==> config.mk <==
export PLATFORM = ihp-sg13g2
export DESIGN_NAME = jdec_dequant
export DESIGN_NICKNAME = d
export VERILOG_FILES = /design/src/rtl/jdec_dequant.sv
export SDC_FILE = /design/constraint.sdc
export NUM_CORES = 2
export LEC_CHECK = 0
export BUFFER_PORTS_ARGS = -buffer_cell sg13g2_buf_2
export CORE_MARGIN = 20
export CORE_UTILIZATION = 23
export DETAILED_ROUTE_END_ITERATION = 16
export PLACE_DENSITY = 0.37
export SYNTH_ARGS = -nofsm -noshare
export SYNTH_HDL_FRONTEND = slang
export SYNTH_SLANG_ARGS = --single-unit
==> constraint.sdc <==
create_clock -name clk -period 7.95 [get_ports clk]
set_input_delay 2.385 -clock clk [delete_from_list [all_inputs] [get_ports clk]]
set_output_delay 2.385 -clock clk [all_outputs]
set_load 0.005 [all_outputs]
==> src/rtl/jdec_dequant.sv <==
// JPEG decoder dequantizer: multiplies zigzag coefficient pairs by the quant table, de-zigzags into a
// ping-pong block buffer and streams raster-order pairs out. Optional q_cnt checking: JDEC_DEQUANT_SEQ_CHECK_EN.
module jdec_dequant #(
  parameter int QW = 11,
  parameter int OW = 16,
  parameter int TW = 8
) (
  input  logic                 clk,
  input  logic                 resetn,
  input  logic signed [QW-1:0] q [2],
  input  logic                 q_valid,
  output logic                 q_hold,
  input  logic [4:0]           q_cnt,
  input  logic [1:0]           q_chroma,
  input  logic                 q_last_mcu,
  output logic signed [OW-1:0] d [2],
  output logic                 d_valid,
  input  logic                 d_hold,
  output logic [4:0]           d_cnt,
  output logic [1:0]           d_chroma,
  output logic                 d_last_mcu,
  input  logic                 tbl_we,
  input  logic [6:0]           tbl_addr,
  input  logic [TW-1:0]        tbl_data,
  output logic                 seq_err
);

  localparam int PW = QW + TW + 1;
  localparam logic signed [PW-1:0] SAT_MAX = {{(PW-OW+1){1'b0}}, {(OW-1){1'b1}}};
  localparam logic signed [PW-1:0] SAT_MIN = {{(PW-OW+1){1'b1}}, {(OW-1){1'b0}}};

  // natural (raster) position of each zigzag index
  localparam logic [5:0] ZZ [64] = '{
     0,  1,  8, 16,  9,  2,  3, 10, 17, 24, 32, 25, 18, 11,  4,  5,
    12, 19, 26, 33, 40, 48, 41, 34, 27, 20, 13,  6,  7, 14, 21, 28,
    35, 42, 49, 56, 57, 50, 43, 36, 29, 22, 15, 23, 30, 37, 44, 51,
    58, 59, 52, 45, 38, 31, 39, 46, 53, 60, 61, 54, 47, 55, 62, 63};

  typedef enum logic [1:0] {BK_EMPTY, BK_FILLING, BK_FULL, BK_READING} bank_st_t;

  logic [TW-1:0]        tbl_mem  [128];
  logic signed [OW-1:0] bank_mem [2][64];

  bank_st_t bank_st_q [2], bank_st_d [2];
  logic [1:0] bank_chroma_q [2], bank_chroma_d [2];
  logic bank_last_q [2], bank_last_d [2];

  logic wr_bank_q, wr_bank_d, wr_mid_q, wr_mid_d, q_hold_q, q_hold_d;
  logic [1:0] cur_chroma_q, cur_chroma_d;

  logic p_valid_q, p_valid_d, p_bank_q, p_bank_d, p_last_q, p_last_d;
  logic [4:0] p_cnt_q, p_cnt_d;
  logic signed [OW-1:0] p_prod_q [2], p_prod_d [2];

  logic rd_bank_q, rd_bank_d, d_valid_q, d_valid_d;
  logic [4:0] d_cnt_q, d_cnt_d;
  logic [1:0] d_chroma_q, d_chroma_d;
  logic d_last_q, d_last_d;
  logic signed [OW-1:0] d_q [2], d_d [2];

  logic accept, eff_first, tbl_sel;
  logic [4:0] eff_cnt;
  logic [TW-1:0] entry [2];
  logic signed [PW-1:0] qx [2], ex [2], prod [2];
  logic rd_ld, rd_start, rd_ld_bank;
  logic [4:0] rd_ld_cnt;

  assign accept = q_valid & ~q_hold_q;

`ifdef JDEC_DEQUANT_SEQ_CHECK_EN
  logic [4:0] exp_cnt_q, exp_cnt_d;
  logic seq_err_q, seq_err_d;

  // the locally tracked count addresses the bank; the received count is only compared
  assign eff_cnt = exp_cnt_q;
  assign seq_err = seq_err_q;

  always_comb begin
    exp_cnt_d = exp_cnt_q;
    seq_err_d = seq_err_q;
    if (accept) begin
      exp_cnt_d = exp_cnt_q + 5'd1;
      if (q_cnt != exp_cnt_q) seq_err_d = 1'b1;
    end
  end

  always_ff @(posedge clk) begin
    if (!resetn) begin
      exp_cnt_q <= '0;
      seq_err_q <= 1'b0;
    end else begin
      exp_cnt_q <= exp_cnt_d;
      seq_err_q <= seq_err_d;
    end
  end
`else
  assign eff_cnt = q_cnt;
  assign seq_err = 1'b0;
`endif

  assign eff_first = (eff_cnt == 5'd0);
  // the block's chroma tag is only presented with pair 0, so that pair uses the live input
  assign tbl_sel   = eff_first ? (q_chroma != 2'd0) : (cur_chroma_q != 2'd0);

  always_comb begin
    for (int i = 0; i < 2; i++) begin
      entry[i] = tbl_mem[{tbl_sel, eff_cnt, 1'(i)}];
      qx[i]    = {{(PW-QW){q[i][QW-1]}}, q[i]};
      ex[i]    = {{(PW-TW){1'b0}}, entry[i]};
      prod[i]  = qx[i] * ex[i];
      if (prod[i] > SAT_MAX)      p_prod_d[i] = SAT_MAX[OW-1:0];
      else if (prod[i] < SAT_MIN) p_prod_d[i] = SAT_MIN[OW-1:0];
      else                        p_prod_d[i] = prod[i][OW-1:0];
    end
  end

  always_ff @(posedge clk) begin
    if (tbl_we) tbl_mem[tbl_addr] <= tbl_data;
    if (p_valid_q) begin
      bank_mem[p_bank_q][ZZ[{p_cnt_q, 1'b0}]] <= p_prod_q[0];
      bank_mem[p_bank_q][ZZ[{p_cnt_q, 1'b1}]] <= p_prod_q[1];
    end
  end

  always_comb begin
    for (int b = 0; b < 2; b++) begin
      bank_st_d[b]     = bank_st_q[b];
      bank_chroma_d[b] = bank_chroma_q[b];
      bank_last_d[b]   = bank_last_q[b];
    end
    wr_bank_d    = wr_bank_q;
    wr_mid_d     = wr_mid_q;
    cur_chroma_d = cur_chroma_q;
    p_valid_d    = accept;
    p_bank_d     = wr_bank_q;
    p_cnt_d      = eff_cnt;
    p_last_d     = (eff_cnt == 5'd31);
    rd_bank_d    = rd_bank_q;
    d_valid_d    = d_valid_q;
    d_cnt_d      = d_cnt_q;
    d_chroma_d   = d_chroma_q;
    d_last_d     = d_last_q;
    d_d[0]       = d_q[0];
    d_d[1]       = d_q[1];
    rd_ld        = 1'b0;
    rd_start     = 1'b0;
    rd_ld_bank   = rd_bank_q;
    rd_ld_cnt    = '0;

    if (accept) begin
      if (bank_st_q[wr_bank_q] == BK_EMPTY) bank_st_d[wr_bank_q] = BK_FILLING;
      if (eff_first) begin
        bank_chroma_d[wr_bank_q] = q_chroma;
        bank_last_d[wr_bank_q]   = q_last_mcu;
        cur_chroma_d             = q_chroma;
      end
      wr_mid_d = (eff_cnt != 5'd31);
      if (eff_cnt == 5'd31) wr_bank_d = ~wr_bank_q;
    end
    if (p_valid_q && p_last_q) bank_st_d[p_bank_q] = BK_FULL;

    if (d_valid_q && !d_hold) begin
      if (d_cnt_q == 5'd31) begin
        bank_st_d[rd_bank_q] = BK_EMPTY;
        rd_bank_d            = ~rd_bank_q;
        d_cnt_d              = '0;
        if (bank_st_q[~rd_bank_q] == BK_FULL) begin
          rd_ld      = 1'b1;
          rd_start   = 1'b1;
          rd_ld_bank = ~rd_bank_q;
        end else begin
          d_valid_d = 1'b0;
        end
      end else begin
        rd_ld     = 1'b1;
        rd_ld_cnt = d_cnt_q + 5'd1;
        d_cnt_d   = d_cnt_q + 5'd1;
      end
    end else if (!d_valid_q && bank_st_q[rd_bank_q] == BK_FULL) begin
      rd_ld    = 1'b1;
      rd_start = 1'b1;
    end

    if (rd_start) begin
      bank_st_d[rd_ld_bank] = BK_READING;
      d_valid_d             = 1'b1;
      d_chroma_d            = bank_chroma_q[rd_ld_bank];
      d_last_d              = bank_last_q[rd_ld_bank];
    end
    if (rd_ld) begin
      d_d[0] = bank_mem[rd_ld_bank][{rd_ld_cnt, 1'b0}];
      d_d[1] = bank_mem[rd_ld_bank][{rd_ld_cnt, 1'b1}];
    end

    // stall only at a block boundary, and only while the next bank is still occupied
    q_hold_d = ~wr_mid_d & (bank_st_d[wr_bank_d] != BK_EMPTY);
  end

  always_ff @(posedge clk) begin
    if (!resetn) begin
      for (int b = 0; b < 2; b++) begin
        bank_st_q[b]     <= BK_EMPTY;
        bank_chroma_q[b] <= '0;
        bank_last_q[b]   <= 1'b0;
        p_prod_q[b]      <= '0;
        d_q[b]           <= '0;
      end
      wr_bank_q    <= 1'b0;
      wr_mid_q     <= 1'b0;
      q_hold_q     <= 1'b0;
      cur_chroma_q <= '0;
      p_valid_q    <= 1'b0;
      p_bank_q     <= 1'b0;
      p_last_q     <= 1'b0;
      p_cnt_q      <= '0;
      rd_bank_q    <= 1'b0;
      d_valid_q    <= 1'b0;
      d_cnt_q      <= '0;
      d_chroma_q   <= '0;
      d_last_q     <= 1'b0;
    end else begin
      for (int b = 0; b < 2; b++) begin
        bank_st_q[b]     <= bank_st_d[b];
        bank_chroma_q[b] <= bank_chroma_d[b];
        bank_last_q[b]   <= bank_last_d[b];
        p_prod_q[b]      <= p_prod_d[b];
        d_q[b]           <= d_d[b];
      end
      wr_bank_q    <= wr_bank_d;
      wr_mid_q     <= wr_mid_d;
      q_hold_q     <= q_hold_d;
      cur_chroma_q <= cur_chroma_d;
      p_valid_q    <= p_valid_d;
      p_bank_q     <= p_bank_d;
      p_last_q     <= p_last_d;
      p_cnt_q      <= p_cnt_d;
      rd_bank_q    <= rd_bank_d;
      d_valid_q    <= d_valid_d;
      d_cnt_q      <= d_cnt_d;
      d_chroma_q   <= d_chroma_d;
      d_last_q     <= d_last_d;
    end
  end

  assign q_hold     = q_hold_q;
  assign d[0]       = d_q[0];
  assign d[1]       = d_q[1];
  assign d_valid    = d_valid_q;
  assign d_cnt      = d_cnt_q;
  assign d_chroma   = d_chroma_q;
  assign d_last_mcu = d_last_q;

endmodule

==> summary.txt <==
Logic synthesis
  • Dominant synthesized flop cell: dfrbpq_1
  • Synthesis Warnings: 1
  • Sequential area share after synthesis: 54.7%
  • FF+latch count, synth: 3171
  • Synth Cell Area: 0.284 mm2
  • Netlist cell types: 43
  • Avg Cell Area, Syn: 25.2 um2
  • Synthesized instance count: 11.3k

Floorplan
  • Ports: 93
  • Core area: 1.23 mm2
  • Die width: 1150 um
  • Die area: 1.33 mm2
  • Initial core utilization: 23.1%
  • Chip height: 1150 um
  • Row cnt: 293
  • Tap Cells: 0

Layout
  • Register area: 0.155 mm2
  • # nets final: 15.0k
  • Area Overhead vs Synth: 15.9%
  • Fillcell total: 80.5k
  • Share of cells above drive strength 1: 5.61%
  • Post-route insts no fill: 15.0k
  • Commonest non-fill, non-tap cells in the layout: 3246 x mux2_1, 3171 x dfrbpq_1, 3171 x tiehi
  • Commonest non-fill, non-tap cell in the layout: mux2_1
  • Util after Layout: 26.8%
  • Footprint of the multi-input gates: 0.115 mm2

Setup path
  • Crit-path max cell delay: 0.41 ns
  • WP data required: 8.36 ns
  • Bufs and invs on worst path: 7
  • Worst Reg-to-Reg Cells: 24
  • CP dominant cell by count: buf_2
  • CP endpoint kind: flop
  • Crit Path Category: in2reg
  • Max stage delay cell, worst path: a22oi_1
  • Startpoint Class: input pin
  • Arr. time, crit path: 7.54 ns
  • CP Max Fanout: 8
  • CP top delay family: compound AO/OA/AOI/OAI gates
  • Crit path depth: 28

Power and ir drop
  • Pleak: 58200 nW
  • VDD IR-drop max: 3290 uV
  • Power Dens Cells: 128 mW/mm2

Clocking
  • CTS clock-pin slew for the worst setup and hold paths: 0.02 ns
  • TritonCTS clock tree: done
  • Longest Clk Path Bufs: 4
  • CTS root buf: buf_16
  • Cts hold-fix bufs: 0
  • CTS H-tree depth: 6
  • CTS Buf Count: 466
  • Post-CTS Setup Inserts: 0
  • Cells resized by post-CTS repair: 0
  • Insertion delay to the later sink of the worst-skew pair: 0.55 ns
  • # clock sinks: 3171

Place
  • PortBufs: 91
  • DP Wirelength: 547000 um
  • Routability cong.: 0.449
  • Inst Count DP: 14.5k

Global route
  • Total gr overflow: 0
  • Global-route wire length before repair: 987000 um
  • Tot GR Track Use: 6.78%
  • Largest net degree at the start of global routing: 17
  • Vias in the first global route: 103k
  • Antenna violations before repair: 42

Detailed routing
  • Vias: 92.4k
  • Antenna Nets Post-Route: 0
  • # DRC: 0
  • DR pass1 iterations: 5
  • Post-Route WL: 722000 um
  • Average via count per standard cell: 6.14
  • Starting DRT DRC Count: 3246
  • Wirelength per Cell: 48.0 um

Timing
  • RSZ-0062 raised after global routing: no
  • Clock Skew: 0.0289 ns
  • Max-fanout violation count: 7
  • Tcrit/Tclk final: 89.6%
  • Setup TNS: 0 ns
  • Final hold vios: 0
  • Worst-Margin Slew: 1.75 ns
  • Fmax: 140 MHz
  • Tmin final: 7.12 ns
  • # setup viols final: 0
  • Slew Viols, Final: 0
  • Slew HR: 30.3%

Worst hold path
  • Hold Crit Depth: 2
  • Worst hold path class: reg2reg

Status
  • Status: complete, but fails checks
  • Violated checks: fanout limit

Run
  • Max_cap viols: 0
==> per-layer routing <==
metal | GRT usage, % | wire length [um]
Metal4 | 0.0245 | 5070
Metal5 | 0 | 218
Metal3 | 11.9 | 344000
Metal2 | 15.4 | 373000
==> flip-flops by register name, summed over array words and instances, names as in the netlist, 2 cells and up, named ones only <==
| register | cells |
|---|---|
| p_prod_q | 32 |
| bank_last_q | 2 |
| d_chroma | 2 |
| p_cnt_q | 5 |
| bank_st_q | 4 |
| cur_chroma_q | 2 |
| tbl_mem | 1024 |
| d_q | 32 |
| bank_chroma_q | 4 |
| bank_mem | 2048 |
| d_cnt | 5 |
==> cells in the mapped netlist, types with 18 or more instances <==
library cell  count  area [um2]
buf_4            70        1020
and3_1           18         229
mux4_1          842       32100
nand2b_1        123        1120
mux2_1         3246       58900
a21oi_1         218        1980
and2_1           93         844
nor4_1           23         250
a21o_1           62         787
a22oi_1         131        1420
nand3_1         126        1140
nor2b_1          61         553
or2_1            45         408
nand4_1          44         479
a221oi_1         73        1060
buf_2            68         617
dfrbpq_1       3171      155000
xor2_1           69        1000
inv_1            70         381
buf_16           21         953
buf_1          1198        8690
buf_8            80        1890
o21ai_1         258        2340
nand2_1         395        2870
or3_1            20         254
xnor2_1         203        2950
and4_1           19         276
nor2_1          376        2730
nor3_1           66         599
==> report_power, final <==
group	switching [mW]	internal (mW)	total (mW)
sequential	0.476	22.9	23.4
clock	5.26	9.43	14.7
combinational	2.35	1.60	3.95
==> path summary, 6_finish.rpt <==
kind                           startpoint                         end  slack (ns)
max                              q_cnt[2]   p_prod_q[0][3]$_SDFF_PN0_        0.83
min               d_q[0][30]$_SDFFE_PN0P_     d_q[0][30]$_SDFFE_PN0P_        0.29
max reg2reg  cur_chroma_q[0]$_SDFFE_PN0P_  p_prod_q[0][16]$_SDFF_PN0_        2.90
min reg2reg       d_q[0][30]$_SDFFE_PN0P_     d_q[0][30]$_SDFFE_PN0P_        0.29
==> metrics by stage <==
step                      hold slack, ns  total power [mW]  setup slack [ns]  cell area, um2
final                              0.294              42.1             0.826          329000
after global routing               0.316              43.4             0.543          329000
after detailed placement           0.288              27.7             0.190          306000
after CTS                          0.296              42.4              1.02          329000
after global placement             0.286              27.7            0.0424          306000
after floorplan                    0.281              26.1              1.89          307000
==> cell type report <==
| type | instances | area share (%) |
|---|---|---|
| Tie cell | 3172 | 6.99 |
| Clock inverter | 2 | 0.00496 |
| Clock buffer | 517 | 7.12 |
| Inverter | 72 | 0.121 |
| Antenna cell | 24 | 0.0397 |
| Sequential cell | 3171 | 47.2 |
| Timing Repair Buffer | 1504 | 3.59 |
| Multi-Input combinational cell | 6575 | 35.0 |
==> worst min-delay path, stage by stage (launching register included) <==
cell and delay, ns:
dfrbpq_1 0.17, nand2_1 0.03, a21oi_1 0.05
==> kinds of logic after synthesis <==
logic type,count (synthesis),synth area share (%)
compound gates,757,2.75
xor+xnor,272,1.39
buf+inv,1509,4.78
flops,3171,54.7
mux,4088,32.0
other cells,2,0.00511
simple gates,1458,4.38
No activity file was read; power rests on OpenSTA's default activity.
